--- src/rtl/writeback_phase.sv ---
// Writeback stage: aligns/extends loads, stitches word-straddling loads from two
// consecutive memory words (one stall cycle), and drives the GPR write port.
module writeback_phase #(
  parameter int OPCODE_W   = 6,
  parameter int REG_ADDR_W = 5,
  parameter int REG_W      = 64,
  parameter int ADDR_W     = 16
) (
  input  logic                  clk,
  input  logic                  rst,
  input  logic [OPCODE_W-1:0]   ew_opcode,
  input  logic [REG_ADDR_W-1:0] ew_reg_addr_d,
  input  logic [REG_W-1:0]      ew_d,
  input  logic [2:0]            ew_ld_offset,
  input  logic [ADDR_W-1:0]     ew_mem_addr,
  input  logic [63:0]           ld_data,
  output logic                  stall,
  output logic                  wb_mem_req,
  output logic [ADDR_W-1:0]     wb_mem_addr,
  output logic                  wb_we,
  output logic [REG_ADDR_W-1:0] wb_addr,
  output logic [REG_W-1:0]      wb_data
);

  localparam logic [OPCODE_W-1:0] MICRO_NOP  = OPCODE_W'(0);
  localparam logic [OPCODE_W-1:0] MICRO_CMP  = OPCODE_W'(3);
  localparam logic [OPCODE_W-1:0] MICRO_CMPI = OPCODE_W'(4);
  localparam logic [OPCODE_W-1:0] MICRO_LB   = OPCODE_W'(5);
  localparam logic [OPCODE_W-1:0] MICRO_LD   = OPCODE_W'(6);
  localparam logic [OPCODE_W-1:0] MICRO_LQ   = OPCODE_W'(7);
  localparam logic [OPCODE_W-1:0] MICRO_SB   = OPCODE_W'(8);
  localparam logic [OPCODE_W-1:0] MICRO_SD   = OPCODE_W'(9);
  localparam logic [OPCODE_W-1:0] MICRO_SQ   = OPCODE_W'(10);
  localparam logic [OPCODE_W-1:0] MICRO_J    = OPCODE_W'(11);
  localparam logic [OPCODE_W-1:0] MICRO_JE   = OPCODE_W'(12);
  localparam logic [OPCODE_W-1:0] MICRO_JNE  = OPCODE_W'(13);
  localparam logic [OPCODE_W-1:0] MICRO_JL   = OPCODE_W'(14);
  localparam logic [OPCODE_W-1:0] MICRO_JG   = OPCODE_W'(15);

  typedef enum logic {IDLE, SPLIT} state_t;

  state_t                  state_q, state_d;
  logic [63:0]             lo_q, lo_d;
  logic [OPCODE_W-1:0]     op_q, op_d;
  logic [REG_ADDR_W-1:0]   rd_q, rd_d;
  logic [2:0]              off_q, off_d;
  logic                    wb_we_q, wb_we_d;
  logic [REG_ADDR_W-1:0]   wb_addr_q, wb_addr_d;
  logic [REG_W-1:0]        wb_data_q, wb_data_d;

  logic        is_writer;
  logic        is_load;
  logic        split_needed;
  logic [5:0]  lo_sh;
  logic [6:0]  hi_sh;
  logic [63:0] shifted;
  logic [63:0] load_val;
  logic [63:0] merged;

  always_comb begin
    is_writer = 1'b1;
    case (ew_opcode)
      MICRO_NOP, MICRO_SB, MICRO_SD, MICRO_SQ, MICRO_CMP, MICRO_CMPI,
      MICRO_J, MICRO_JE, MICRO_JNE, MICRO_JL, MICRO_JG: is_writer = 1'b0;
      default: ;
    endcase
    is_load      = (ew_opcode == MICRO_LB) || (ew_opcode == MICRO_LD) ||
                   (ew_opcode == MICRO_LQ);
    split_needed = ((ew_opcode == MICRO_LD) && (ew_ld_offset > 3'd4)) ||
                   ((ew_opcode == MICRO_LQ) && (ew_ld_offset != 3'd0));
    lo_sh   = {ew_ld_offset, 3'b000};
    shifted = ld_data >> lo_sh;
    case (ew_opcode)
      MICRO_LB: load_val = {56'b0, shifted[7:0]};
      MICRO_LD: load_val = {32'b0, shifted[31:0]};
      default:  load_val = shifted;
    endcase
    // off_q is never zero in SPLIT, so the high-word shift stays within 8..56.
    hi_sh  = 7'd64 - {1'b0, off_q, 3'b000};
    merged = lo_q | (ld_data << hi_sh);
  end

  always_comb begin
    state_d     = state_q;
    lo_d        = lo_q;
    op_d        = op_q;
    rd_d        = rd_q;
    off_d       = off_q;
    wb_we_d     = 1'b0;
    wb_addr_d   = wb_addr_q;
    wb_data_d   = wb_data_q;
    stall       = 1'b0;
    wb_mem_req  = 1'b0;
    wb_mem_addr = ew_mem_addr + ADDR_W'(1);
    case (state_q)
      IDLE: begin
        if (split_needed) begin
          stall      = ~rst;
          wb_mem_req = ~rst;
          lo_d       = shifted;
          op_d       = ew_opcode;
          rd_d       = ew_reg_addr_d;
          off_d      = ew_ld_offset;
          state_d    = SPLIT;
        end else begin
          wb_we_d   = is_writer;
          wb_addr_d = ew_reg_addr_d;
          wb_data_d = is_load ? REG_W'(load_val) : ew_d;
        end
      end
      SPLIT: begin
        wb_we_d   = 1'b1;
        wb_addr_d = rd_q;
        wb_data_d = (op_q == MICRO_LD) ? REG_W'({32'b0, merged[31:0]}) : REG_W'(merged);
        state_d   = IDLE;
      end
      default: state_d = IDLE;
    endcase
  end

  always_ff @(posedge clk) begin
    if (rst) begin
      state_q   <= IDLE;
      lo_q      <= '0;
      op_q      <= '0;
      rd_q      <= '0;
      off_q     <= '0;
      wb_we_q   <= 1'b0;
      wb_addr_q <= '0;
      wb_data_q <= '0;
    end else begin
      state_q   <= state_d;
      lo_q      <= lo_d;
      op_q      <= op_d;
      rd_q      <= rd_d;
      off_q     <= off_d;
      wb_we_q   <= wb_we_d;
      wb_addr_q <= wb_addr_d;
      wb_data_q <= wb_data_d;
    end
  end

  assign wb_we   = wb_we_q;
  assign wb_addr = wb_addr_q;
  assign wb_data = wb_data_q;

endmodule

--- config.mk ---
export PLATFORM = asap7
export DESIGN_NAME = writeback_phase
export DESIGN_NICKNAME = d
export VERILOG_FILES = /design/src/rtl/writeback_phase.sv
export SDC_FILE = /design/constraint.sdc
export NUM_CORES = 1
export LEC_CHECK = 0
export BUFFER_PORTS_ARGS = -buffer_cell BUFx2_ASAP7_75t_R
export CORE_MARGIN = 1
export CORE_UTILIZATION = 37
export CORNER = TC
export CTS_BUF_LIST = BUFx2_ASAP7_75t_R
export DETAILED_ROUTE_END_ITERATION = 10
export PLACE_DENSITY = 0.6
export SLEW_MARGIN = 10
export SYNTH_ARGS = -nofsm -noshare
export SYNTH_HDL_FRONTEND = slang
export SYNTH_SLANG_ARGS = --single-unit
--- constraint.sdc ---
# times in ps, capacitances in fF
create_clock -name clk -period 427 [get_ports clk]
set_input_delay 21.35 -clock clk [delete_from_list [all_inputs] [get_ports clk]]
set_output_delay 21.35 -clock clk [all_outputs]
set_load 2 [all_outputs]
* Yosys cells after proc, flatten, opt, wreduce, memory -nomap -nowiden
Index checks and enable logic that the tools add are counted.
** Word-level totals
- Bits of input ports :: 160
- Bits in registers :: 149
- Word-level logic and storage cells :: 54
** Cells by class
- Add/subtract/negate cells :: 2
- $lt $le $gt $ge :: 1
- Equal/unequal tests :: 15
- Shifts and indexed selects :: 2
- Multiplexer cells :: 14
- Reduce and logical (&&, ||, !) cells :: 9
- Bitwise gates (word level) :: 3
** Operators by type and width (count)
- $pmux 64 s2 :: 2
- $mux 64 :: 3
- $or 64x64->64 :: 1
- $shl 64x7->64 :: 1
- $shr 64x6->64 :: 1
- $eq 6x4->1 const B :: 8
- $eq 6x3->1 const B :: 5
- $add 16x1->16 const B :: 1
- $reduce_or 11->1 :: 1
- $pmux 5 s2 :: 1
- $sub 7x6->7 const A :: 1
- $eq 6x2->1 const B :: 1
- $logic_not 6->1 :: 1
- $mux 1 :: 5
- $mux 5 :: 1
- $pmux 1 s2 :: 2
- $gt 3x3->1 const B :: 1
- $logic_or 1x1->1 :: 3
- $reduce_bool 3->1 :: 1
- $logic_and 1x1->1 :: 2
- $ne 2x2->1 const B :: 1
- $not 1->1 :: 2
- $reduce_and 2->1 :: 1

* Longest topological paths before layout
Gate-level depths: netlist of the first run.
- Depth in word-level cells :: 6
- Gate-level depth with buffers :: 8
- Depth with buffers taken out :: 6

* Least setup slack after synthesis of the first run
No wires, ideal clock.
- Path type :: flip-flop to flip-flop
- From :: register state_q
- To :: register lo_q[31]
- Data arrival time :: 263.3 ps
- Data required time :: 406.9 ps
- Setup slack :: 143.6 ps
- Clock period less this slack :: 283.4 ps
- Cell stages (with the launch flop) :: 9
- Buffers on the path :: 3
- Setup time :: 20.1 ps
- Cell sequence :: DFFHQNx1 BUFx3 INVx2 AO21x1 OR3x2 BUFx3 BUFx3 NAND2x1 OA211x2
** On the way
- Longest elaborated chain between the ends :: 2
** Ends and longest elaborated chain
- start, declared :: line 42 : state_t state_q, state_d;
- start signal, assigned :: line 132 : state_q <= state_d;
- $not 1->1
- $reduce_and 2->1 (no line)
- end signal, assigned :: line 133 : lo_q <= lo_d;
- end, declared :: line 43 : logic [63:0] lo_q, lo_d;
No other way between the ends.
A chain may end at the register's enable or synchronous reset.

* Final worst setup path of the first run
- From :: register state_q
- To :: output port wb_mem_req
** On the way
- Longest elaborated chain between the ends :: 1
** Ends and longest elaborated chain
- $mux 1 :: line 95 : case (state_q)
- end, declared :: line 18 : output logic wb_mem_req,
No other way between the ends.

==> flow_summary.ini, run 1 <==
[yosys]
synth.most_common_cell = INVx1
syn_nets = 1547
ys_ff_latch = 149
synth_area_um2 = 163
syn_area_per_cell_um2 = 0.118
synth-seq-area-share_pct = 26.6
yosysTopAreaCellShare_pct = 26.6
synth.distinct_cells = 42
synthTopCellsByArea = DFFHQNx1, NAND2x1, AO21x1
ys.flop_type = DFFHQNx1
synthArstFlopShare_pct = 0
synth_commonest_cells = INVx1, DFFHQNx1, NAND2x1
netlist_instances = 1387
yosysTopAreaCell = DFFHQNx1
synth_warnings = 1

[sta]
relSlewSlack_pct = 25.9
hold_violations = 0
setup_tns_ps = 0
finalCriticalPeriod_ps = 382
rsz0062_at_grt = no
fin_worst_skew_ps = 11.4
drv_slew = 0
max_freq_mhz = 2620
post-route-period-util_pct = 89.5
hold-worst-slack_ps = 2.52
tightest_slew_ps = 237
setup_viol = 0

[clocking]
cts_hold_buf = 269
clk_pin_slew_ps = 46
cts_tree = done
cts_buffer_depth = 2
cts_resized = 0
numCtsBuffers = 17
cts.sink_count = 149
clockRootBuffer = BUFx2
cts_setup_buffers = 0
clk_latency_ps = 97
htreeDepth = 4

[floorplan]
core-area_um2 = 436
dieHeight_um = 23.0
io_pins = 248
die_area_um2 = 529
fp.dieW_um = 23.0
rows = 77
initial_core_util_pct = 37.5

[setup_path]
worstPathArrival_ps = 361
cp_max_fo = 56
critPathLaunchType = register
worstPathRequired_ps = 406
cp-end-kind = primary output
reg2reg_slack_ps = 53
critPathKind = register to primary output

[status]
status = finished clean

[routing]
postRouteAntennaNets = 0
wl_per_cell_um = 2.84
initialDrtViolationCount = 422
via_count = 16100
drt_pass1_iterations = 6
drc_errors = 0
wl_mm = 5.77
drt-vias-per-instance = 7.90

[place]
dp_hpwl_mm = 4.29
portBuffers = 247
place.gp.congestion = 0.643

[hold_path]
hold_class = input pin to register

[global_routing]
grt_pass1_wl_mm = 8.26
groute.usage.overall_pct = 12.7
grt_overflow_total = 0
grt_pass1_vias = 14400
grt_start_max_net_pins = 108

[final_layout]
final_util_pct = 47.0
layout-drive-gt1-share_pct = 49.5
syn_to_final_growth_pct = 25.2
nets = 2029
antenna_cells = 0

[flow_run]
maxCapViolations = 0

[pwr]
p_leak_nw = 175
vdd.ir_drop.worst_uv = 1770
powerDensity_mw_per_mm2 = 4770
critical path, cell delays in order, from the launching register on:
cell and delay, ps:
DFFHQNx1 66, INVx2 11, AO21x1 32, NOR3x2 21
NAND2x2 18, INVx3 59, BUFx2 45
per-stage QoR:
step | area [um2] | worst slack (ps) | instances | total power, W
2_1_floorplan | 163 | 144 | 1387 | 0.000619
3_3_place_gp | 179 | 54.8 | 1692 | 0.000704
3_5_place_dp | 179 | 50.7 | 1692 | 0.000705
4_1_cts | 201 | 44.1 | 1993 | 0.000965
5_1_grt | 205 | 20.9 | 2036 | 0.00100
6_report | 205 | 44.8 | 2036 | 0.000975
final cells by class:
class,instances,area [um2]
clock buffers,18,1.31
clock inverters,14,1.68
fillers,2412,231
inverters,175,7.73
multi-input cells,942,103
flip-flops and latches,149,43.5
well taps,154,4.49
repair buffers,584,43.2
routing by layer:
layer  GRT usage [%]  wire length (um)  vias to the layer above
M1                 -                 -                     5917
M4              4.37               688                      208
M6                 0                 0                        2
M3              25.6              2780                     1237
M5              3.15               202                        2
M2              28.8              2100                     8727
M7            0.0844                 4                        -
cell usage in the layout, fill, tap and decap left out, types with 3 or more instances in the layout:
| cell type | n |
|---|---|
| AND2x2 | 76 |
| AND3x1 | 21 |
| AND5x1 | 4 |
| AO21x1 | 141 |
| AO221x1 | 29 |
| AO22x1 | 14 |
| AO22x2 | 20 |
| AO32x1 | 51 |
| AOI211x1 | 23 |
| AOI21x1 | 35 |
| AOI221x1 | 23 |
| AOI22x1 | 21 |
| BUFx2 | 576 |
| BUFx3 | 22 |
| BUFx6f | 4 |
| DFFHQNx1 | 147 |
| INVx1 | 171 |
| INVx2 | 5 |
| INVx3 | 5 |
| INVx5 | 3 |
| NAND2x1 | 142 |
| NOR2x1 | 40 |
| OA211x2 | 103 |
| OA21x2 | 71 |
| OA22x2 | 8 |
| OAI21x1 | 31 |
| OAI22x1 | 14 |
| OR2x2 | 10 |
| OR3x1 | 36 |
| XNOR2x2 | 4 |
| XOR2x2 | 11 |
cells by family after synthesis:
logic type | after synthesis | synth area share, %
and+or+nand+nor | 342 | 18.9
AOI/OAI and AO/OA | 584 | 42.4
xor gates and xnor gates | 16 | 1.58
DFF | 149 | 26.6
buffers and inverters | 296 | 10.5
where the power goes:
| group | leakage (nW) | switching, W | internal [W] |
|---|---|---|---|
| Sequential | 33.3 | 0.00000718 | 0.000422 |
| Combinational | 139 | 0.000159 | 0.000151 |
| Clock | 2.70 | 0.000176 | 0.0000601 |
worst paths after layout:
kind	startpoint	to	cells after the start
setup / recovery	state_q	wb_mem_req	6
hold / removal	ld_data[52]	lo_q[12]	5
setup reg to reg	off_q[1]	wb_data[62]	6
hold reg to reg	lo_q[38]	lo_q[38]	1
state kept, by name, summed over array words and instances (netlist names):
register / flops
lo_q: 64
off_q: 3
op_q: 6
rd_q: 5
state_q: 1
wb_addr: 5
wb_data: 64
wb_we: 1
(Power assumes the default switching activity.)
==> run 2: changes to the inputs <==
ABC_AREA = 1   (was unset)
PLACE_DENSITY = 0.59   (was 0.6)
clock period = 470 ps   (was 427 ps; I/O delays follow)
==> run 2 against run 1 <==
  * Final cell count up 17%
  * Sequential power down 9.1%
  * Clock skew down 1.4 ps
  * Critical endpoint unchanged
  * Largest power group unchanged
==> flow_summary.ini, run 2 <==
[floorplan]
die_area_um2 = 609
initial_core_util_pct = 37.5
fp.dieW_um = 24.7
core-area_um2 = 507
rows = 83
io_pins = 248
dieHeight_um = 24.7

[final_layout]
final_util_pct = 46.2
layout_commonest_cell = BUFx2
fin_area_um2 = 234
antenna_cells = 0
syn_to_final_growth_pct = 23.2
layout_common_cells = BUFx2, OAI21x1, NAND2x1
layout-drive-gt1-share_pct = 35.6
nets = 2371
final_cells = 2390
n_fill_cell = 2929

[yosys]
syn_area_per_cell_um2 = 0.113
syn_nets = 1849
synthArstFlopShare_pct = 0
synth_warnings = 1
synth.most_common_cell = OAI21x1
yosysTopAreaCellShare_pct = 22.8
ys.flop_type = DFFHQNx1
synth.distinct_cells = 34
synthTopCellsByArea = DFFHQNx1, OAI21x1, NAND2x1
synth_commonest_cells = OAI21x1, NAND2x1, NOR2x1
synth_area_um2 = 190
synth-seq-area-share_pct = 22.8
netlist_instances = 1689
ys_ff_latch = 149
yosysTopAreaCell = DFFHQNx1

[setup_path]
cpPeakStageDelay_ps = 78
critPathLaunchType = register
worst-path-buf-inv = 3
worstPathRequired_ps = 447
crit_slowest_cell = DFFHQNx3
crit_family = buffers and inverters
worstPathArrival_ps = 432
critPathKind = register to primary output
crit_chain = INVx1 -> NOR2x2 -> NAND3x2 -> NOR2x2 -> BUFx4 -> BUFx3
r2r_start = off_q[0]
crit_start = state_q
path_common_cell = NOR2x2
cp-end-kind = primary output
cp_max_fo = 55

[sta]
finalCriticalPeriod_ps = 455
max_freq_mhz = 2200
rsz0062_at_grt = yes
fin_worst_skew_ps = 9.97
setup_viol = 0
tightest_slew_ps = 254
post-route-period-util_pct = 96.9
relSlewSlack_pct = 20.5
drv_slew = 0
hold_violations = 0

[global_routing]
grt_overflow_total = 0
grt_pass1_wl_mm = 9.27
grt_start_max_net_pins = 94
grt_pass1_vias = 15800
groute.usage.overall_pct = 12.5

[clocking]
cts_buffer_depth = 2
clk_pin_slew_ps = 43
clockRootBuffer = BUFx2
cts_setup_buffers = 0
htreeDepth = 4
clk_latency_ps = 96
cts_tree = done
cts.sink_count = 149
numCtsBuffers = 17

[place]
portBuffers = 247
placed_cell_area_um2 = 206
dp_hpwl_mm = 4.90
place_inst = 2008
place.gp.congestion = 0.655

[routing]
drt_pass1_iterations = 4
route.m3.wl_mm = 3.18
drc_errors = 0
dr_wl_m4_um = 612
drt-vias-per-instance = 7.22
initialDrtViolationCount = 276
m2Wirelength_mm = 2.29
via_count = 17300
wl_mm = 6.30
postRouteAntennaNets = 0
wl_per_cell_um = 2.64

[pwr]
powerDensity_mw_per_mm2 = 3940
vdd.ir_drop.worst_uv = 1540
p_leak_nw = 191

[status]
status = finished clean

[flow_run]
maxCapViolations = 0

[hold_path]
hold_class = input pin to register
hold_start = ew_d[15]
## run 2: cell types whose count changed after synthesis, moves of 27 or more
cell / change
OAI21x1: +263
NAND2x1: +148
NOR2x1: +136
AOI21x1: +124
OA211x2: -103
AO32x1: -51
AO21x1: -46
OA21x2: -41
AO221x1: -29
AND2x2: -27
OR3x1: -27
## run 2: tightest hold or removal path, stage by stage
cell	delay [ps]
BUFx2	15
BUFx2	17
BUFx2	17
INVx1	7
BUFx2	17
OAI21x1	9
AOI21x1	9
OAI21x1	9
## run 2: worst paths after layout
path | endpoint | cells past startpoint | slack, ps
min | wb_data[15] | 8 | 8
min reg2reg | wb_addr[2] | 1 | 49
max reg2reg | wb_data[38] | 8 | 67
max | wb_mem_req | 6 | 15
## run 2: stage by stage
stage	hold slack (ps)	setup slack [ps]	total power [W]	TNS (ps)
after floorplan	29.6	152	0.000610	0
after global placement	50.7	36.7	0.000691	0
after detailed placement	50.7	32.2	0.000692	0
after CTS	0.0214	13.3	0.000921	0
after global routing	0.256	-0.865	0.000953	-1.61
final	7.67	14.7	0.000923	0
## run 2: logic make-up (layout without fill, tap and decap cells)
family | after synthesis | count (layout) | synth area share [%]
compound gates | 645 | 645 | 39.2
simple gates | 578 | 578 | 27.4
buf+inv | 302 | 837 | 9.31
flops | 149 | 149 | 22.8
xor+xnor | 15 | 15 | 1.27
## run 2: layout make-up
| type | count | area, um2 | area share, % |
|---|---|---|---|
| Multi-Input combinational cell | 1238 | 129 | 55.1 |
| Sequential cell | 149 | 43.5 | 18.6 |
| Tap cell | 166 | 4.84 | 2.07 |
| Inverter | 176 | 7.84 | 3.35 |
| Clock buffer | 20 | 1.46 | 0.623 |
| Timing Repair Buffer | 629 | 46.7 | 20.0 |
| Clock inverter | 12 | 0.816 | 0.349 |
## run 2: timing repair
action	in CTS	in global routing
hold buffers	333	17
hold endpoints to repair	118	17
gates resized for setup	0	3
setup endpoints to repair	0	2
## run 2: where the power goes
group	switching, W	internal, W
combinational	0.000196	0.000143
clock	0.000143	0.0000512
sequential	0.00000656	0.000384
total	0.000345	0.000578
## run 2: per-layer routing
| layer | vias up | share of wire [%] | track usage (%) |
|---|---|---|---|
| M3 | 1070 | 50 | 26.3 |
| M7 | - | 0.38 | 0.412 |
| M2 | 9403 | 36 | 27.3 |
| M5 | 9 | 3.0 | 2.86 |
| M4 | 179 | 9.7 | 3.74 |
| M1 | 6578 | - | - |
| M6 | 12 | 0.016 | 0 |
==> run 3: changes to the inputs <==
ABC_AREA = unset   (was 1)
CELL_PAD_IN_SITES_DETAIL_PLACEMENT = 0   (was unset)
CELL_PAD_IN_SITES_GLOBAL_PLACEMENT = 1   (was unset)
PLACE_DENSITY = 0.73   (was 0.59)
==> run 3 against run 2 <==
  * Clock skew grew 1.2 ps
  * Non-clock buffer count is 61 lower
  * Sequential power is essentially flat
  * Utilization is 0.38 points higher
  * Global-route usage is 0.77 points higher
  * Total power shrank 5.3%
  * Largest power group unchanged
==> flow_summary.ini, run 3 (synthesis results as in run 1) <==
[pwr]
p_leak_nw = 173
powerDensity_mw_per_mm2 = 4310
vdd.ir_drop.worst_uv = 1460
p_total_w = 0.000874

[place]
placed_cell_area_um2 = 179
dp_hpwl_mm = 4.47
portBuffers = 247
place.gp.congestion = 0.648
place_inst = 1690
dp_slack_ps = 98.2

[clocking]
htreeDepth = 4
numCtsBuffers = 17
cts_buffer_depth = 2
cts_resized = 0
clk_pin_slew_ps = 43
cts.sink_count = 149
cts_setup_buffers = 0
clockRootBuffer = BUFx2
cts_tree = done
clk_latency_ps = 98
cts_hold_buf = 267

[sta]
setup_viol = 0
fin_ws_ps = 83.9
relSlewSlack_pct = 27.4
hold_violations = 0
post-route-period-util_pct = 82.2
fin_worst_skew_ps = 11.1
tightest_slew_ps = 232
finalCriticalPeriod_ps = 386
drv_slew = 0
setup_tns_ps = 0
rsz0062_at_grt = no
max_freq_mhz = 2590

[setup_path]
r2r_cells = 8
worstPathArrival_ps = 363
cp_max_fo = 56
worstPathRequired_ps = 447
crit_start = state_q
r2r_end = wb_data[41]
critPathKind = register to primary output
reg2reg_slack_ps = 113
r2r_start = state_q
cpPeakStageDelay_ps = 65
crit_path_end = wb_mem_req
critPathLaunchType = register
cp-end-kind = primary output
crit_chain = INVx2 -> AO21x1 -> NOR3x2 -> NAND2x2 -> INVx3 -> BUFx2
crit_slowest_cell = DFFHQNx1

[global_routing]
grt_pass1_vias = 14100
grt_overflow_total = 0
grt_pass1_wl_mm = 8.47
grt_start_max_net_pins = 91
grtUsagem4_pct = 5.79
use_m3_pct = 26.7
groute.usage.overall_pct = 13.2
busiest_layer = M2
grt.m2_usage_pct = 28.0

[final_layout]
n_fill_cell = 2410
fin_area_um2 = 203
antenna_cells = 0
seqCellArea_um2 = 43.5
layout_commonest_cell = BUFx2
nets = 2013
multi_input_area_um2 = 103
syn_to_final_growth_pct = 24.2
final_cells = 2020
layout_common_cells = BUFx2, INVx1, DFFHQNx1
layout-drive-gt1-share_pct = 49.1

[floorplan]
die_area_um2 = 529
core-area_um2 = 436
io_pins = 248
fp.dieW_um = 23.0
initial_core_util_pct = 37.5
rows = 77
dieHeight_um = 23.0

[hold_path]
hold_start = ld_data[52]
hold_class = input pin to register

[routing]
wl_mm = 6.01
via_count = 15900
drc_errors = 0
wl_per_cell_um = 2.98
postRouteAntennaNets = 0
drt_pass1_iterations = 4
drt-vias-per-instance = 7.87
initialDrtViolationCount = 482

[flow_run]
maxCapViolations = 0

[status]
status = finished clean
[run 3: cell count changes in the layout (fill, tap and decap cells not counted), moves of 29 or more]
cell,change
AO21x1,+46
AO221x1,+29
AO32x1,+51
AOI21x1,-124
BUFx2,-51
NAND2x1,-148
NOR2x1,-136
OA211x2,+103
OA21x2,+41
OAI21x1,-263
[run 3: report_power, final]
group          internal [W]  switching (W)  leakage [nW]
Combinational      0.000136       0.000145           137
Clock             0.0000528       0.000150          2.45
Sequential         0.000384     0.00000624          33.3
[run 3: area by class of cell]
| class | count | share of cell area [%] |
|---|---|---|
| Multi-Input combinational cell | 942 | 50.6 |
| Tap cell | 154 | 2.21 |
| Inverter | 175 | 3.81 |
| Clock inverter | 13 | 0.510 |
| Sequential cell | 149 | 21.4 |
| Timing Repair Buffer | 568 | 20.7 |
| Clock buffer | 19 | 0.683 |
[run 3: how the worst min path moves through the flow]
stage                  end  slack, ps  cells after the start
6_report          lo_q[12]          7                      5
3_3_place_gp       rd_q[0]         50                      2
5_1_grt        wb_data[48]       -0.4                      6
4_1_cts            op_q[0]       0.09                      5
3_5_place_dp       rd_q[4]         51                      2
2_1_floorplan      op_q[0]         32                      1
[run 3: critical path, delay by kind of cell, from the launching register on]
| family | cells | cell delay [ps] |
|---|---|---|
| flops | 1 | 65 |
| simple gates | 2 | 39 |
| compound gates | 1 | 32 |
| buf+inv | 3 | 119 |
[run 3: routing by layer]
metal / wire length, um / vias to the layer above
M6: 0 / 2
M1: - / 5885
M7: 2 / -
M3: 2930 / 1185
M4: 756 / 243
M2: 2060 / 8576
M5: 269 / 2
[run 3: per-stage QoR]
| step | utilization [%] | hold slack, ps |
|---|---|---|
| after CTS | 46.0 | 0.0900 |
| after global placement | 41.0 | 50.5 |
| final | 46.6 | 7.34 |
| after floorplan | - | 32.1 |
| after global routing | 46.6 | -0.422 |
| after detailed placement | 41.0 | 50.6 |
